## src/rtl/irq_dispatcher.sv

```systemverilog
// Round-robin interrupt dispatcher: picks one masked pending line, offers its ID to the
// core over req/ack, then pulses a one-hot clear back to the pending register.
module irq_dispatcher #(
  parameter int NUM_IRQ      = 32,
  parameter int ID_WIDTH     = 5,
  parameter int WAKE_HOLDOFF = 4
) (
  input  logic                HCLK,
  input  logic                HRESET,
  input  logic [NUM_IRQ-1:0]  irq_pending_i,
  input  logic [NUM_IRQ-1:0]  irq_mask_i,
  input  logic                core_sleeping_i,
  output logic                irq_req_o,
  output logic [ID_WIDTH-1:0] irq_id_o,
  input  logic                irq_ack_i,
  output logic [NUM_IRQ-1:0]  irq_clear_o,
  output logic                busy_o
);

  localparam int SW = ID_WIDTH + 1;
  localparam int HW = (WAKE_HOLDOFF > 0) ? $clog2(WAKE_HOLDOFF + 1) : 1;

  typedef enum logic [1:0] {IDLE, REQ, CLEAR} state_t;

  state_t              state, state_nxt;
  logic [ID_WIDTH-1:0] rr_ptr, rr_nxt;
  logic [HW-1:0]       holdoff_cnt;
  logic                req_nxt, busy_nxt;
  logic [ID_WIDTH-1:0] id_nxt;
  logic [NUM_IRQ-1:0]  clr_nxt;

  logic [NUM_IRQ-1:0]  eligible, rotated, cur_onehot;
  logic [ID_WIDTH-1:0] win_ofs, win_id;
  logic [SW-1:0]       win_sum;
  logic                arb_ok;

  assign eligible   = irq_pending_i & irq_mask_i;
  assign arb_ok     = !core_sleeping_i && (holdoff_cnt == '0);
  assign cur_onehot = NUM_IRQ'(1) << irq_id_o;

  // Rotate so rr_ptr lands at bit 0; the lowest set bit is then the next line in RR order.
  always_comb begin
    rotated = NUM_IRQ'({eligible, eligible} >> rr_ptr);
    win_ofs = '0;
    for (int i = NUM_IRQ - 1; i >= 0; i--)
      if (rotated[i]) win_ofs = ID_WIDTH'(i);
    win_sum = SW'(rr_ptr) + SW'(win_ofs);
    if (win_sum >= SW'(NUM_IRQ)) win_sum = win_sum - SW'(NUM_IRQ);
    win_id = win_sum[ID_WIDTH-1:0];
  end

  always_comb begin
    state_nxt = state;
    req_nxt   = irq_req_o;
    id_nxt    = irq_id_o;
    clr_nxt   = '0;
    rr_nxt    = rr_ptr;
    case (state)
      IDLE: begin
        if (arb_ok && |eligible) begin
          state_nxt = REQ;
          req_nxt   = 1'b1;
          id_nxt    = win_id;
        end
      end
      REQ: begin
        // Ack takes priority over a same-cycle withdrawal; sleep does not cancel a request.
        if (irq_ack_i) begin
          state_nxt = CLEAR;
          req_nxt   = 1'b0;
          clr_nxt   = cur_onehot;
          rr_nxt    = (irq_id_o == ID_WIDTH'(NUM_IRQ - 1)) ? '0 : irq_id_o + 1'b1;
        end else if (!(|(eligible & cur_onehot))) begin
          state_nxt = IDLE;
          req_nxt   = 1'b0;
        end
      end
      CLEAR: state_nxt = IDLE;
      default: begin
        state_nxt = IDLE;
        req_nxt   = 1'b0;
      end
    endcase
    busy_nxt = (state_nxt != IDLE);
  end

  always_ff @(posedge HCLK) begin
    if (HRESET) begin
      state       <= IDLE;
      irq_req_o   <= 1'b0;
      irq_id_o    <= '0;
      irq_clear_o <= '0;
      busy_o      <= 1'b0;
      rr_ptr      <= '0;
      holdoff_cnt <= '0;
    end else begin
      state       <= state_nxt;
      irq_req_o   <= req_nxt;
      irq_id_o    <= id_nxt;
      irq_clear_o <= clr_nxt;
      busy_o      <= busy_nxt;
      rr_ptr      <= rr_nxt;
      if (core_sleeping_i)          holdoff_cnt <= HW'(WAKE_HOLDOFF);
      else if (holdoff_cnt != '0)   holdoff_cnt <= holdoff_cnt - 1'b1;
    end
  end

endmodule

```

## config.mk

```make
export PLATFORM = asap7
export DESIGN_NAME = irq_dispatcher
export DESIGN_NICKNAME = d
export VERILOG_FILES = /design/src/rtl/irq_dispatcher.sv
export SDC_FILE = /design/constraint.sdc
export NUM_CORES = 1
export LEC_CHECK = 0
export BUFFER_PORTS_ARGS = -buffer_cell BUFx4_ASAP7_75t_R
export CORE_AREA = 1 1 14.2 14.4
export CORNER = TC
export CTS_CLUSTER_DIAMETER = 25
export CTS_CLUSTER_SIZE = 20
export DETAILED_ROUTE_END_ITERATION = 7
export DIE_AREA = 0 0 15.2 15.4
export PLACE_DENSITY = 0.72
export SLEW_MARGIN = 30
export SYNTH_ARGS = -nofsm -noshare
export SYNTH_HDL_FRONTEND = slang
export SYNTH_SLANG_ARGS = --single-unit
export TNS_END_PERCENT = 1
```

## constraint.sdc

```tcl
# times in ps, capacitances in fF
create_clock -name HCLK -period 1610 [get_ports HCLK]
set_clock_uncertainty 5 [all_clocks]
set_input_delay 322 -clock HCLK [delete_from_list [all_inputs] [get_ports HCLK]]
set_output_delay 322 -clock HCLK [all_outputs]
set_load 3 [all_outputs]
```

## asap7_excerpts/config.mk

```make
# Some lines of asap7/config.mk
# The design's config.mk overrides what is set with ?=.
export DONT_USE_CELLS          = *x1p*_ASAP7* *xp*_ASAP7*
export DONT_USE_CELLS          += SDF* ICG*
export IO_PLACER_H             ?= M4
export IO_PLACER_V             ?= M5
export MIN_ROUTING_LAYER       ?= M2
export MIN_CLK_ROUTING_LAYER   ?= M4
export MAX_ROUTING_LAYER       ?= M7
```

## asap7_excerpts/tech.lef

```lef
# Some lines of asap7/lef/asap7_tech_1x_201209.lef
LAYER M2
  TYPE ROUTING ;
  DIRECTION HORIZONTAL ;
  WIDTH 0.018 ;
  PITCH 0.045 0.036 ;
END M2
LAYER M3
  TYPE ROUTING ;
  DIRECTION VERTICAL ;
  PITCH 0.036 ;
  WIDTH 0.018 ;
END M3
LAYER M4
  TYPE ROUTING ;
  DIRECTION HORIZONTAL ;
  PITCH 0.048 ;
  WIDTH 0.024 ;
END M4
LAYER M5
  TYPE ROUTING ;
  DIRECTION VERTICAL ;
  PITCH 0.048 ;
  WIDTH 0.024 ;
END M5
LAYER M6
  TYPE ROUTING ;
  DIRECTION HORIZONTAL ;
  PITCH 0.064 ;
  WIDTH 0.032 ;
END M6
LAYER M7
  TYPE ROUTING ;
  DIRECTION VERTICAL ;
  PITCH 0.064 ;
  WIDTH 0.032 ;
  TYPE ROUTING ;
  DIRECTION VERTICAL ;
END M7
# Some lines of asap7/lef/asap7sc7p5t_28_R_1x_220121a.lef
SITE asap7sc7p5t
  CLASS CORE ;
  SIZE 0.054 BY 0.270 ;
END asap7sc7p5t
```

## asap7_excerpts/setRC.tcl

```tcl
# Some lines of asap7/setRC.tcl
# Resistance in kohm and capacitance in fF, per um of wire. Final timing uses extracted values instead.
set_layer_rc -layer M2 -resistance 4.62311E-02 -capacitance 1.84542E-01
set_layer_rc -layer M3 -resistance 3.63251E-02 -capacitance 1.53955E-01
set_layer_rc -layer M4 -resistance 2.03083E-02 -capacitance 1.89434E-01
set_layer_rc -layer M5 -resistance 1.93005E-02 -capacitance 1.71593E-01
set_layer_rc -layer M6 -resistance 1.18619E-02 -capacitance 1.76146E-01
set_layer_rc -layer M7 -resistance 1.25311E-02 -capacitance 1.47030E-01
set_wire_rc -signal -resistance 3.23151E-02 -capacitance 1.73323E-01
set_wire_rc -clock -resistance 5.13971E-02 -capacitance 1.44549E-01
```

## asap7_excerpts/cells.lib

```liberty
/* Parts of the Liberty data used for synthesis and timing (excerpt, values as in the source).
   Cells: for some kinds of gate, the type with the most total area after synthesis (run 1). It also
   covers part of the worst setup path after layout (run 1). Delay tables are given for some arcs of
   that path, cut to the rows and columns near its slews and loads. Of an arc's conditions, only
   those that set its delay on the path are kept. All files have the units and conditions of the
   first. Other cells, attributes and tables are omitted. */
/* asap7/lib/NLDM/asap7sc7p5t_AO_RVT_TT_nldm_211120.lib.gz */
library (asap7sc7p5t_AO_RVT_TT_nldm_211120) {
  delay_model : table_lookup;
  capacitive_load_unit (1,ff);
  leakage_power_unit : "1pW";
  time_unit : "1ps";
  voltage_unit : "1V";
  input_threshold_pct_fall : 50;
  input_threshold_pct_rise : 50;
  nom_temperature : 25;
  nom_voltage : 0.7;
  output_threshold_pct_fall : 50;
  output_threshold_pct_rise : 50;
  slew_lower_threshold_pct_fall : 10;
  slew_lower_threshold_pct_rise : 10;
  slew_upper_threshold_pct_fall : 90;
  slew_upper_threshold_pct_rise : 90;
  operating_conditions (PVT_0P7V_25C) {
    process : 1;
    temperature : 25;
    voltage : 0.7;
  }
  lu_table_template (delay_template_7x7_x1) {
    variable_1 : input_net_transition;
    variable_2 : total_output_net_capacitance;
  }
  cell (AO21x1_ASAP7_75t_R) {
    area : 0.08748;
    pin (Y) {
      direction : output;
      function : "(A1 * A2) + (B)";
      timing () {
        related_pin : "B";
        timing_sense : positive_unate;
        timing_type : combinational;
        when : "(!A1 * A2)";
        cell_rise (delay_template_7x7_x1) {
          index_1 ("5, 10, 20");
          index_2 ("0.72, 1.44, 2.88");
          values ( \
            "13.7514, 16.8361, 22.6744", \
            "15.5146, 18.6053, 24.4576", \
            "18.483, 21.5831, 27.4473" \
          );
        }
      }
    }
    pin (A1) {
      direction : input;
      capacitance : 0.556025;
    }
    pin (A2) {
      direction : input;
      capacitance : 0.57002;
    }
    pin (B) {
      direction : input;
      capacitance : 0.570737;
    }
  }
}
/* asap7/lib/NLDM/asap7sc7p5t_INVBUF_RVT_TT_nldm_220122.lib.gz */
library (asap7sc7p5t_INVBUF_RVT_TT_nldm_211120) {
  lu_table_template (delay_template_7x7_x1) {
    variable_1 : input_net_transition;
    variable_2 : total_output_net_capacitance;
  }
  cell (BUFx4_ASAP7_75t_R) {
    area : 0.10206;
    pin (Y) {
      direction : output;
      function : "A";
      timing () {
        related_pin : "A";
        timing_sense : positive_unate;
        timing_type : combinational;
        cell_rise (delay_template_7x7_x1) {
          index_1 ("5, 10");
          index_2 ("2.88, 5.76, 11.52");
          values ( \
            "23.7587, 27.5835, 34.109", \
            "25.4088, 29.4016, 35.8348" \
          );
        }
      }
    }
    pin (A) {
      direction : input;
      capacitance : 0.538751;
    }
  }
}
/* asap7/lib/NLDM/asap7sc7p5t_OA_RVT_TT_nldm_211120.lib.gz */
library (asap7sc7p5t_OA_RVT_TT_nldm_211120) {
  lu_table_template (delay_template_7x7_x1) {
    variable_1 : input_net_transition;
    variable_2 : total_output_net_capacitance;
  }
  cell (OA211x2_ASAP7_75t_R) {
    area : 0.11664;
    leakage_power () {
      value : 158.446;
    }
    pin (Y) {
      direction : output;
      function : "(A1 * B * C) + (A2 * B * C)";
    }
    pin (A1) {
      direction : input;
      capacitance : 0.488092;
    }
    pin (A2) {
      direction : input;
      capacitance : 0.516908;
    }
    pin (B) {
      direction : input;
      capacitance : 0.393812;
    }
    pin (C) {
      direction : input;
      capacitance : 0.404454;
    }
  }
  cell (OA21x2_ASAP7_75t_R) {
    area : 0.10206;
    pin (Y) {
      direction : output;
      function : "(A1 * B) + (A2 * B)";
      timing () {
        related_pin : "A2";
        timing_sense : positive_unate;
        timing_type : combinational;
        cell_fall (delay_template_7x7_x1) {
          index_1 ("10, 20, 40, 80");
          index_2 ("1.44, 2.88, 5.76");
          values ( \
            "25.1128, 28.5773, 34.3032", \
            "28.2634, 31.7266, 37.4671", \
            "34.282, 37.7652, 43.53", \
            "42.9291, 46.6267, 52.5942" \
          );
        }
      }
    }
    pin (A1) {
      direction : input;
      capacitance : 0.554684;
    }
    pin (A2) {
      direction : input;
      capacitance : 0.584891;
    }
    pin (B) {
      direction : input;
      capacitance : 0.572654;
    }
  }
}
/* asap7/lib/NLDM/asap7sc7p5t_SEQ_RVT_TT_nldm_220123.lib */
library (asap7sc7p5t_SEQ_RVT_TT_nldm_220123) {
  cell (DFFHQNx1_ASAP7_75t_R) {
    area : 0.2916;
    leakage_power () {
      value : 229.737;
    }
    pin (QN) {
      direction : output;
      function : "IQN";
    }
    pin (CLK) {
      direction : input;
      capacitance : 0.474736;
    }
    pin (D) {
      direction : input;
      capacitance : 0.558822;
    }
    ff (IQN,IQNN) {
      clocked_on : "CLK";
      next_state : "!D";
    }
  }
}
/* asap7/lib/NLDM/asap7sc7p5t_SIMPLE_RVT_TT_nldm_211120.lib.gz */
library (asap7sc7p5t_SIMPLE_RVT_TT_nldm_211120) {
  lu_table_template (delay_template_7x7_x1) {
    variable_1 : input_net_transition;
    variable_2 : total_output_net_capacitance;
  }
  cell (AND3x1_ASAP7_75t_R) {
    area : 0.08748;
    leakage_power () {
      value : 100.76;
    }
    pin (Y) {
      direction : output;
      function : "(A * B * C)";
    }
    pin (A) {
      direction : input;
      capacitance : 0.589755;
    }
    pin (B) {
      direction : input;
      capacitance : 0.553015;
    }
    pin (C) {
      direction : input;
      capacitance : 0.55229;
    }
  }
  cell (NAND3x1_ASAP7_75t_R) {
    area : 0.16038;
    pin (Y) {
      direction : output;
      function : "(!A) + (!B) + (!C)";
      timing () {
        related_pin : "C";
        timing_sense : negative_unate;
        timing_type : combinational;
        cell_fall (delay_template_7x7_x1) {
          index_1 ("10, 20");
          index_2 ("0.72, 1.44, 2.88, 5.76");
          values ( \
            "10.2093, 12.2665, 16.32, 24.3774", \
            "11.9263, 14.1592, 18.3681, 26.4373" \
          );
        }
      }
    }
    pin (A) {
      direction : input;
      capacitance : 1.29358;
    }
    pin (B) {
      direction : input;
      capacitance : 1.26033;
    }
    pin (C) {
      direction : input;
      capacitance : 1.208;
    }
  }
  cell (OR3x1_ASAP7_75t_R) {
    area : 0.08748;
    leakage_power () {
      value : 98.7865;
    }
    pin (Y) {
      direction : output;
      function : "(A) + (B) + (C)";
    }
    pin (A) {
      direction : input;
      capacitance : 0.591509;
    }
    pin (B) {
      direction : input;
      capacitance : 0.553062;
    }
    pin (C) {
      direction : input;
      capacitance : 0.553348;
    }
  }
  cell (XNOR2x1_ASAP7_75t_R) {
    area : 0.17496;
    pin (Y) {
      direction : output;
      function : "(A * B) + (!A * !B)";
      timing () {
        related_pin : "A";
        timing_sense : positive_unate;
        timing_type : combinational;
        when : "B";
        cell_rise (delay_template_7x7_x1) {
          index_1 ("20, 40");
          index_2 ("0.72, 1.44, 2.88");
          values ( \
            "23.5753, 25.6192, 29.1677", \
            "28.7281, 30.9303, 34.5007" \
          );
        }
      }
    }
    pin (A) {
      direction : input;
      capacitance : 1.51956;
    }
    pin (B) {
      direction : input;
      capacitance : 1.51635;
    }
  }
}
```

* Word level (Yosys, flattened, before mapping) *
Cells that the tools add are included.

word-level totals
  logic and storage cells = 84
  register bits = 49
  output and inout port bits = 39
  input port bits = 68

operators by class
  mux-type cells = 44
  add/subtract/negate cells = 4
  bitwise gates (word level) = 5
  magnitude comparators = 1
  shift operators = 2
  equal/unequal tests = 5
  reduce and logical (&&, ||, !) cells = 15

operators by type and width
  cell                  number
  $mux 5                34
  $and 32x32->32        2
  $reduce_or 32->1      2
  $shr 64x5->32         1
  $shl 1x5->32 const A  1
  $add 5x5->6           1
  $ge 6x6->1 const B    1
  $mux 2                3
  $mux 3                2
  $add 5x1->5 const B   1
  $eq 5x5->1 const B    1
  $sub 5x1->5 const B   1
  $pmux 2 s2            1
  $reduce_and 2->1      2
  $reduce_bool 2->1     2
  $logic_not 3->1       1
  $mux 1                3
  $ne 3x3->1 const B    1
  $not 1->1             3
  $pmux 1 s3            1
  $reduce_and 3->1      1
  $reduce_bool 3->1     1
  $reduce_or 3->1       1
  $sub 3x1->3 const B   1
  7 further kinds       8

* Depth between registers and ports, before layout *
Gate-level depths: netlist (run 1).

  depth after elaboration = 37
  gate-level depth with buffers = 22
  mapped depth without buffers = 20

* Least setup slack after synthesis (run 1) *
OpenSTA, ideal clock, no wires.

  kind = input -> register
  start point = input irq_mask_i[9]
  end point = register irq_id_o[4]
  required time = 1584.8 ps
  setup slack = 726.9 ps
  stages on the path = 20
  arrival = 857.8 ps
  path buffers = 0
  setup time = 20.2 ps
  cells stage by stage = NAND3x1 OA211x2 OA33x2 OA211x2 OA21x2 OA211x2 OA211x2 OA211x2 OA211x2 OA211x2 OAI21x1 AO21x1 AO21x2 FAx1 INVx1 MAJx2 OA22x2 AO21x1 XNOR2x1 OA211x2

on the way
  longest elaborated chain between the ends = 37
  elaborated cells on any way between the ends = 41
  those cells by class = add/sub: 2; order compare: 1; shift: 1; mux: 33; bitwise: 1; reduce/logical: 3

RTL lines
  what                                       RTL line  text
  from (decl)                                11        input logic [NUM_IRQ-1:0] irq_mask_i,
  $and 32x32->32 *                           37        assign eligible = irq_pending_i & irq_mask_i;
  $shr 64x5->32                              43        rotated = NUM_IRQ'({eligible, eligible} >> rr_ptr);
  $mux 5 (32 in a row)                       46        if (rotated[i]) win_ofs = ID_WIDTH'(i);
  $add 5x5->6                                47        win_sum = SW'(rr_ptr) + SW'(win_ofs);
  $sub 5x1->5 or $ge 6x6->1 (tied branches)  48        if (win_sum >= SW'(NUM_IRQ)) win_sum = win_sum - SW'(NUM_IRQ);
  $mux 5                                     48
  to (signal assigned)                       99        irq_id_o <= id_nxt;
  to (decl)                                  14        output logic [ID_WIDTH-1:0] irq_id_o,

Mark *: on every way between the ends. The rest lies on a longest branch, timed or not.
A chain may end at the register's enable or synchronous reset.

* Final worst setup path (run 1) *
  start point = input irq_mask_i[29]
  end point = register irq_id_o[4]

The elaborated chain is that of the path after synthesis.

* Cells and area after synthesis (run 1), for the excerpt's cell types *
cells by type
  library cell      number  area of all instances (um^2)
  DFFHQNx1          49      14.288
  OA211x2           75      8.748
  AND3x1            80      6.998
  OR3x1             79      6.911
  NAND3x1           28      4.491
  AO21x1            39      3.412
  OA21x2            32      3.266
  XNOR2x1           1       0.175
  other types (33)  377     36.800
  all cells         760     85.089

* Slew, load and delay along the final worst setup path (run 1) *
Extracted parasitics: loads include the wires, and delays are computed at the effective capacitance, not at the whole load.

launch
  kind = input -> register
  arrival at the input port = 322.0 ps

arc by arc
  library cell  timing arc  edge in and out  input wire delay (ps)  input transition (ps)  fanout  output load (fF)  arc delay (ps)
  BUFx4         A->Y        rise->rise       0.0                    0.1                    3       2.64              21.8
  NAND3x1       C->Y        rise->fall       0.3                    13.1                   2       1.46              12.9
  OA211x2       B->Y        fall->fall       0.2                    37.8                   4       3.55              52.0
  OA33x2        B3->Y       fall->fall       0.9                    27.6                   1       0.62              39.3
  OA211x2       B->Y        fall->fall       0.1                    15.1                   4       3.73              44.2
  OA21x2        A2->Y       fall->fall       0.7                    24.2                   2       1.05              28.6
  OA211x2       B->Y        fall->fall       0.1                    11.8                   1       0.55              34.9
  OA211x2       A2->Y       fall->fall       0.0                    12.4                   1       0.68              31.5
  OA211x2       A2->Y       fall->fall       0.1                    13.0                   1       0.63              31.5
  OA211x2       A2->Y       fall->fall       0.0                    12.6                   1       0.55              31.2
  OA211x2       A2->Y       fall->fall       0.0                    12.4                   1       1.07              32.6
  OAI21x1       A2->Y       fall->rise       0.1                    14.0                   1       0.73              12.7
  AO21x1        A2->Y       rise->rise       0.1                    15.2                   1       0.80              20.2
  AO21x2        A2->Y       rise->rise       0.1                    11.7                   1       1.94              23.5
  FAx1          CI->CON     rise->fall       0.3                    14.3                   3       3.54              33.5
  INVx1         A->Y        fall->rise       0.2                    69.3                   1       1.22              24.1
  MAJx2         B->Y        rise->rise       0.1                    27.7                   1       0.75              29.4
  OA22x2        B2->Y       rise->rise       0.1                    14.3                   1       0.61              22.0
  AO21x1        B->Y        rise->rise       0.0                    10.7                   1       1.62              19.5
  XNOR2x1       A->Y        rise->rise       0.1                    20.0                   1       0.63              23.3
  OA211x2       A2->Y       rise->rise       0.1                    15.4                   1       0.64              26.3

end of the path
  arrival = 920.5 ps
  required time = 1651.2 ps
  setup slack = 730.7 ps

==> metrics.txt, run 1 <==
status=finished, final reports clean; CP required=between 1500 and 2000 ps; adder-cell share of the synthesized area=less than 1%; Place WS=670 ps; area share of and/or/nand/nor cells after synthesis=about two fifths; largest net degree at the start of global routing=61; hold-fix buffers at CTS=0; Startpoint Class=input pin; post-route cell area=96.2 um2; Inserted Diodes=0; worst skew pair latency=slightly below 60 ps; layout cell share with drive strength beyond 1=roughly two fifths; Lkg Pwr=just under 90 nW; total number of vias=slightly above 8000; Yosys reg bits=between 40 and 50; CTS sink cnt=between 40 and 50; RSZ-0062 raised after global routing=no; Net Sw Power=roughly 0.000047 W; starting density of the core=49.0%; Clk network pwr share=19.3%; Top Ports=between 100 and 150; placed cell area=about 95 um2; worst vdd ir=between 0.5 and 0.6 mV; 1st-iter DRT viols=404; CP Capture Point=irq_id_o[4]$_SDFFE_PP0P_; NumNets Final=around 900; crit end category=flop; Post-DP HPWL=2010 um; Die X-Extent=between 15 and 20 um; Root Driver=BUFx4; Netlist cell types=41; Net Sw Frac=a little over a third; row count=49; Rel. slew slack=a little over 40%; Primary FF master, synth=DFFHQNx1; H-tree levels=2; first-pass GRT wire length=3730 um; Logic pwr share=49.8%; Max Root-Sink Buffers=2; cell accounting for the most synthesized area=DFFHQNx1; Final period util=between 50% and 60%; Worst EP arrival=~900 ps; Pwr Total=around 0.00013 W; WL/cell=about 2.7 um; average cell area after synthesis=roughly 0.11 um2; Routed WL=about 2500 um; Hold Crit Class=flop to flop; Synth Instances=760; Pins Over Slew Limit=0; Async SR Flop Fraction=0%; DR pass1 iterations=5; Max Freq=~1100 MHz; kind of critical path=input pin to flop; residual DRC count=0; Compound-Gate Fraction of Synth Area=roughly 34%; GPL Wtd Cong=between 0.6 and 0.7; synth cell count leaders=80 x AND3x1, 79 x OR3x1, 75 x OA211x2; register share of total power=30.9%; largest family of logic cells by synthesized area=simple AND/OR/NAND/NOR gates; Pint=0.0000810 W; Die Area=about 230 um2; vias in the first global route=about 7000; Worst-path clk slew=28 ps; post-CTS sizing=0; RR Endpoint=irq_id_o[4]$_SDFFE_PP0P_; overall fraction of global-route tracks in use=between 10% and 20%; Area growth, synth to finish=13.1%; DR vias/cell=~9; Die Ht=~15 um; Core ar.=between 150 and 200 um2; final core utilization=a little under three fifths; flop2flop setup slack=788 ps; Syn. warnings=1; grt ovf=0; XOR/XNOR share of the synthesized area=approximately 1.1%; critical-path maximum fanout=4; ranking of synthesized cells by area=DFFHQNx1 17%, OA211x2 10%, AND3x1 8.2%; Post CTS Setup Buffer Count=0; Synth top area share=~17%; Synth Cell Area=between 80 and 90 um2; Worst Reg-to-Reg Cells=22; P per Cell Area=between 1000 and 1500 mW/mm2; post-layout worst setup margin=731 ps; Critical Path Start=irq_mask_i[29]; number of setup violations in the final report=0; total CTS buffers=5; CTS tree=built; final hold vios=0; dominant cell by count in the synthesized netlist=AND3x1; Fin Setup TNS=0 ps; fin crit period=~880 ps; slew at the pin with the worst max-slew slack=roughly 190 ps; total of max-cap violations=0; IO buf count=approximately 110; Seq/Total Area, Yosys=16.8%; RR Startpoint=rr_ptr[2]$_SDFFE_PP0P_; Synthesized Nets=a little over 800; antenna-violating nets left=0
## cell families after synthesis
family	count (synthesis)
simple gates	346
fa+ha+maj	3
flops	49
xor+xnor	6
compound gates	238
buf+inv	118
## routing by layer
layer / vias to the layer above / wire (um) / global-route usage (%)
M2: 4240 / 845 / 29.1
M1: 3003 / - / -
M6: 0 / 0 / 0
M5: 0 / 88 / 2.61
M4: 106 / 357 / 3.60
M3: 820 / 1190 / 24.5
M7: - / 0 / 0
## layout by cell type, fill, tap and decap left out, types with 14 or more instances in the layout
cell	Yosys	layout
OA211x2	75	75
NAND2x1	41	41
NAND3x1	28	28
AND4x1	18	18
AND2x2	47	47
NOR2x1	14	14
OA21x2	32	32
BUFx4	0	111
AOI211x1	17	17
OAI21x1	21	21
OA33x2	16	16
AND3x1	80	80
AO21x1	39	39
OR3x1	79	79
DFFHQNx1	49	47
OR2x2	16	16
INVx1	64	64
## how the worst min path moves through the flow
stage | start | to | depth (start not counted)
floorplan | holdoff_cnt[0]$_SDFFE_PP0P_ | holdoff_cnt[0]$_SDFFE_PP0P_ | 1
global placement | holdoff_cnt[0]$_SDFFE_PP0P_ | holdoff_cnt[0]$_SDFFE_PP0P_ | 1
detailed placement | holdoff_cnt[0]$_SDFFE_PP0P_ | holdoff_cnt[0]$_SDFFE_PP0P_ | 1
CTS | holdoff_cnt[0]$_SDFFE_PP0P_ | holdoff_cnt[0]$_SDFFE_PP0P_ | 1
global route | holdoff_cnt[0]$_SDFFE_PP0P_ | holdoff_cnt[0]$_SDFFE_PP0P_ | 1
finish | holdoff_cnt[0]$_SDFFE_PP0P_ | holdoff_cnt[0]$_SDFFE_PP0P_ | 1
## metrics by stage
stage          std cells  hold WS, ps
5_1_grt              927         64.3
3_3_place_gp         919         59.6
2_1_floorplan        760         57.3
4_1_cts              927         62.7
6_report             927         63.7
3_5_place_dp         919         62.8
## critical path, cell delays in order
cell     delay, ps
BUFx4           22
NAND3x1         13
OA211x2         52
OA33x2          39
OA211x2         44
OA21x2          29
OA211x2         35
OA211x2         32
OA211x2         32
OA211x2         31
OA211x2         33
OAI21x1         13
AO21x1          20
AO21x2          24
FAx1            34
INVx1           24
MAJx2           29
OA22x2          22
AO21x1          20
XNOR2x1         23
OA211x2         26
## sequential cells by signal (all words and copies together) (netlist names)
register / count
busy_o: 1
holdoff_cnt: 3
irq_clear_o: 32
irq_id_o: 5
irq_req_o: 1
rr_ptr: 5
state: 2
## power by group through the flow
stage	combinational (W)	sequential [W]	clock, W
2_1_floorplan	0.0000519	0.0000392	0
3_3_place_gp	0.0000620	0.0000410	0
3_5_place_dp	0.0000626	0.0000410	0
4_1_cts	0.0000627	0.0000394	0.0000245
5_1_grt	0.0000657	0.0000396	0.0000256
6_report	0.0000636	0.0000395	0.0000246
## final cells by class
type,count,area (um2)
Fill cell,940,77.4
Multi-Input combinational cell,593,63.6
Sequential cell,49,14.3
Timing Repair Buffer,114,11.5
Inverter,65,2.86
Tap cell,98,2.86
Clock buffer,8,1.09
Note: power is estimated with default switching activity, not from simulation.
==> inputs of run 2 (changes only) <==
- PLACE_DENSITY: 0.72 -> 0.75
- clock period: 1610 -> 730 ps (I/O delays scaled with it)
==> metrics.txt, run 2 (synthesis gave the netlist of run 1 again) <==
status=finished, final reports clean; largest registers=irq_clear_o: 32 flops, irq_id_o: 5 flops, rr_ptr: 5 flops; RSZ-0062 raised after global routing=no; flop2flop setup slack=~15 ps; Rel. slew slack=about 45%; Core ar.=174 um2; row count=49; total CTS buffers=5; NumNets Final=between 900 and 1000; H-tree levels=2; Top Ports=roughly 110; WL/cell=2.60 um; DR vias/cell=approximately 8.7; largest net degree at the start of global routing=a little under 60; Inserted Diodes=0; vias in the first global route=between 7000 and 8000; antenna-violating nets left=0; Post CTS Setup Buffer Count=0; Worst Reg-to-Reg Cells=20; overall fraction of global-route tracks in use=roughly 13%; Non-Filler Instances=977; Startpoint Class=flop; WL M4=361 um; crit end category=flop; Root Driver=BUFx4; hold_ws=approximately 63 ps; final core utilization=approximately 58%; final hold vios=0; CTS sink cnt=just under 50; Fin Setup TNS=0 ps; worst skew pair latency=slightly below 60 ps; Net Sw Power=between 0.0001 and 0.00015 W; critical-path maximum fanout=between 50 and 60; Max Root-Sink Buffers=2; starting density of the core=49.0%; post-CTS sizing=0; CP required=774 ps; 1st-iter DRT viols=248; M3 wire length=~1300 um; fin crit period=between 700 and 800 ps; kind of critical path=flop to flop; Critical Path Start=rr_ptr[2]$_SDFFE_PP0P_; RR Startpoint=rr_ptr[2]$_SDFFE_PP0P_; grt ovf=0; CP max stage delay=about 70 ps; Hold Crit Class=flop to flop; Placed Instances=969; Max Freq=approximately 1400 MHz; crit path cell chain=BUFx6f -> OA211x2 -> OA33x2 -> OA211x2 -> OA21x2 -> OA211x2 -> OA211x2 -> OA211x2 -> OA211x2 -> OA211x2 -> OAI21x1 -> AO21x1 -> AO21x2 -> FAx1 -> INVx1 -> MAJx2 -> OA22x2 -> AO21x1 -> XNOR2x1 -> OA211x2; Worst-path clk slew=approximately 27 ps; CTS tree=built; hold-fix buffers at CTS=0; cell mode on critical path=OA211x2; CP max stage cell=OA211x2; Die Ht=between 15 and 20 um; register share of total power=between 30% and 40%; Lkg Pwr=approximately 97 nW; number of setup violations in the final report=0; total number of vias=approximately 8500; Logic pwr share=a little over half; placed cell area=between 90 and 100 um2; slew at the pin with the worst max-slew slack=roughly 170 ps; Worst EP arrival=around 760 ps; Post-DP HPWL=2100 um; Final period util=between 90 and 100%; IO buf count=106; max reg flops=32; commonest non-fill, non-tap cell in the layout=BUFx4; Pint=between 0.00015 and 0.0002 W; M2 Wirelength=around 800 um; layout cell share with drive strength beyond 1=43.0%; P per Cell Area=~2800 mW/mm2; GPL Wtd Cong=between 0.6 and 0.7; commonest cells after routing, fill and taps aside=111 x BUFx4, 80 x AND3x1, 79 x OR3x1; Pins Over Slew Limit=0; total of max-cap violations=0; Die X-Extent=between 15 and 20 um; # fillers=948; residual DRC count=0; sequential cell area=around 14 um2; worst vdd ir=1.11 mV; post-route cell area=between 100 and 150 um2; CP Capture Point=irq_id_o[4]$_SDFFE_PP0P_; DR pass1 iterations=4; Area growth, synth to finish=18.3%; Clk network pwr share=~15%; RR Endpoint=irq_id_o[4]$_SDFFE_PP0P_; Multi-input gate area=63.6 um2; Routed WL=approximately 2500 um; Die Area=roughly 230 um2; Reg with most FFs=irq_clear_o; Net Sw Frac=37.7%; first-pass GRT wire length=3880 um
-- run 2: changes by cell type in the layout (fill, tap and decap cells not counted), sizes merged --
| cell | change |
|---|---|
| INV | +1 |
| BUF | +49 |
-- run 2: worst min path at each step --
stage,start,end,slack (ps),depth (start not counted)
floorplan,holdoff_cnt[0]$_SDFFE_PP0P_,holdoff_cnt[0]$_SDFFE_PP0P_,57,1
global placement,holdoff_cnt[0]$_SDFFE_PP0P_,holdoff_cnt[0]$_SDFFE_PP0P_,59,1
detailed placement,holdoff_cnt[0]$_SDFFE_PP0P_,holdoff_cnt[0]$_SDFFE_PP0P_,62,1
CTS,holdoff_cnt[0]$_SDFFE_PP0P_,holdoff_cnt[0]$_SDFFE_PP0P_,63,1
global route,holdoff_cnt[0]$_SDFFE_PP0P_,holdoff_cnt[0]$_SDFFE_PP0P_,64,1
finish,holdoff_cnt[0]$_SDFFE_PP0P_,holdoff_cnt[0]$_SDFFE_PP0P_,63,1
-- run 2: through the flow --
stage	setup WS, ps	power (W)
2_1_floorplan	22.9	0.000201
3_3_place_gp	-13.5	0.000235
3_5_place_dp	-16.7	0.000237
4_1_cts	32.8	0.000275
5_1_grt	6.98	0.000284
6_report	14.8	0.000278
-- run 2: cell type report --
class	count	area share (%)
Multi-Input combinational cell	593	63.2
Timing Repair Buffer	164	16.1
Sequential cell	49	14.2
Inverter	65	2.84
Tap cell	98	2.84
Clock buffer	7	0.695
Clock inverter	1	0.0724
-- run 2: critical path: cells and delay by family (launching register included) --
| family | cells | cell delay (ps) |
|---|---|---|
| AOI/OAI and AO/OA | 15 | 464 |
| DFF | 1 | 66 |
| adders and majority gates | 2 | 62 |
| buffers and inverters | 2 | 58 |
| xor gates and xnor gates | 1 | 23 |
-- run 2: metal layers --
layer / up-vias / share of wire (%) / track usage, %
M4: 99 / 14 / 3.48
M3: 852 / 50 / 26.8
M6: 0 / 0 / 0
M5: 2 / 3.3 / 2.63
M7: - / 0 / 0
M2: 4473 / 32 / 28.7
M1: 3103 / - / -
-- run 2: power by group through the flow --
| stage | combinational (W) | sequential, W | clock (W) |
|---|---|---|---|
| 5_1_grt | 0.000153 | 0.0000874 | 0.0000439 |
| 6_report | 0.000149 | 0.0000872 | 0.0000419 |
| 3_3_place_gp | 0.000145 | 0.0000905 | 0 |
| 4_1_cts | 0.000146 | 0.0000870 | 0.0000417 |
| 3_5_place_dp | 0.000146 | 0.0000904 | 0 |
| 2_1_floorplan | 0.000114 | 0.0000864 | 0 |
==> inputs of run 3 (changes only) <==
- CORE_AREA: 1 1 14.2 14.4 -> 1 1 10.4 19.8
- DIE_AREA: 0 0 15.2 15.4 -> 0 0 11.4 20.8
- SETUP_SLACK_MARGIN: not set -> 40.0
- SLEW_MARGIN: 30 -> 20
==> metrics.txt, run 3 (synthesis gave the netlist of run 1 again) <==
Rel. slew slack=51.5%; crit end category=flop; DR pass1 iterations=4; HP Start=holdoff_cnt[0]$_SDFFE_PP0P_; largest registers=irq_clear_o: 32 flops, irq_id_o: 5 flops, rr_ptr: 5 flops; Net Sw Frac=39.1%; total CTS buffers=5; IO buf count=between 100 and 150; WL/cell=around 2.7 um; Hold Crit Class=flop to flop; Logic pwr share=a little over half; Pins Over Slew Limit=0; Core ar.=around 170 um2; grt ovf=0; fin crit period=slightly below 700 ps; 1st-iter DRT viols=between 200 and 250; Post-DP HPWL=2320 um; CP required=slightly below 800 ps; Die Area=237 um2; crit path cell chain=BUFx6f -> BUFx8 -> OA211x2 -> OR3x1 -> OA211x2 -> OA21x2 -> OA211x2 -> OA211x2 -> OA211x2 -> OA211x2 -> OA211x2 -> OAI21x1 -> AO21x1 -> AO21x2 -> FAx1 -> OR2x2 -> AOI221x1 -> OA22x2 -> AO21x1 -> XNOR2x1 -> OA211x2; Clk network pwr share=around 15%; worst skew pair latency=a little over 60 ps; WL M4=approximately 240 um; sequential cell area=14.3 um2; status=finished, final reports clean; Startpoint Class=flop; commonest cells after routing, fill and taps aside=112 x BUFx4, 80 x AND3x1, 79 x OR3x1; kind of critical path=flop to flop; final hold vios=0; Pint=between 0.00015 and 0.0002 W; RSZ-0062 raised after global routing=yes; register share of total power=between 30% and 40%; Die X-Extent=11.4 um; cell family with most CP delay=compound AO/OA/AOI/OAI gates; Net Sw Power=about 0.00011 W; Worst-path clk slew=just over 30 ps; critical-path maximum fanout=13; Die Ht=20.8 um; # fillers=~1000; Reg with most FFs=irq_clear_o; Worst Reg-to-Reg Cells=21; Root Driver=BUFx4; final core utilization=about three fifths; largest net degree at the start of global routing=52; Placed Instances=slightly above 1000; first-pass GRT wire length=around 3900 um; CTS sink cnt=49; worst path buffer plus inverter count=2; RR Endpoint=irq_id_o[4]$_SDFFE_PP0P_; overall fraction of global-route tracks in use=about an eighth; Area growth, synth to finish=24.4%; H-tree levels=2; GPL Wtd Cong=approximately 0.65; Max Freq=1440 MHz; RR Startpoint=rr_ptr[2]$_SDFFE_PP0P_; Inserted Diodes=0; Top Ports=approximately 110; Multi-input gate area=approximately 64 um2; max reg flops=32; hold-fix buffers at CTS=0; P per Cell Area=between 2000 and 3000 mW/mm2; CP max stage delay=slightly above 80 ps; DR vias/cell=around 8.2; starting density of the core=~49%; residual DRC count=0; cell mode on critical path=OA211x2; worst vdd ir=0.876 mV; commonest non-fill, non-tap cell in the layout=BUFx4; M3 wire length=about 1700 um; row count=69; antenna-violating nets left=0; total of max-cap violations=0; hold_ws=roughly 61 ps; total number of vias=between 8000 and 9000; M2 Wirelength=roughly 700 um; hold path depth=1; CTS tree=built; Non-Filler Instances=around 1000; vias in the first global route=7583; Max Root-Sink Buffers=2; Routed WL=~2900 um; Lkg Pwr=approximately 110 nW; slew at the pin with the worst max-slew slack=roughly 160 ps; Worst Hold Path EP=holdoff_cnt[0]$_SDFFE_PP0P_; flop2flop setup slack=around 34 ps; number of setup violations in the final report=0; Final period util=~95%; NumNets Final=a little under 1000; Worst EP arrival=744 ps; CP max stage cell=DFFHQNx2; layout cell share with drive strength beyond 1=between 40% and 50%
[run 3: how the worst max path moves through the flow]
stage	start	endpoint	slack, ps	cells past startpoint
final	rr_ptr[2]$_SDFFE_PP0P_	irq_id_o[4]$_SDFFE_PP0P_	34	21
after global routing	rr_ptr[2]$_SDFFE_PP0P_	irq_id_o[4]$_SDFFE_PP0P_	25	22
after CTS	rr_ptr[0]$_SDFFE_PP0P_	irq_id_o[4]$_SDFFE_PP0P_	40	21
after detailed placement	irq_mask_i[2]	irq_id_o[4]$_SDFFE_PP0P_	-21	21
after global placement	irq_mask_i[2]	irq_id_o[4]$_SDFFE_PP0P_	-16	21
after floorplan	irq_mask_i[9]	irq_id_o[4]$_SDFFE_PP0P_	23	20
[run 3: final cells by class]
type                    count  share of cell area, %
well taps                 138                   3.80
clock buffers               5                  0.482
clock inverters             3                  0.248
repair buffers            194                   19.1
multi-input cells         593                   60.1
flip-flops and latches     49                   13.5
inverters                  65                   2.74
[run 3: timing repair]
action	CTS	global route
setup buffers	1	21
resized for setup	2	21
cloned	0	5
pin swaps	1	20
setup endpoints to repair	2	2
[run 3: power by group through the flow]
stage / Clock [W] / Sequential [W] / Combinational (W)
after global placement: 0 / 0.0000893 / 0.000150
after CTS: 0.0000431 / 0.0000857 / 0.000152
final: 0.0000438 / 0.0000859 / 0.000157
after floorplan: 0 / 0.0000864 / 0.000114
after global routing: 0.0000454 / 0.0000860 / 0.000161
after detailed placement: 0 / 0.0000893 / 0.000151
[run 3: per-stage QoR]
stage / setup TNS, ps / power, W / instance area (um2) / setup slack, ps
floorplan: 0 / 0.000201 / 85.1 / 22.9
global placement: -29.3 / 0.000240 / 101 / -15.9
detailed placement: -38.4 / 0.000240 / 101 / -20.5
CTS: 0 / 0.000281 / 102 / 39.6
global route: 0 / 0.000292 / 106 / 25.4
finish: 0 / 0.000287 / 106 / 34.0
[run 3: metal layers]
| metal | share of wire [%] | global-route usage, % |
|---|---|---|
| M7 | 0 | 0 |
| M6 | 0 | 0 |
| M5 | 7.1 | 6.01 |
| M4 | 8.4 | 3.03 |
| M3 | 60 | 34.9 |
| M2 | 24 | 19.4 |
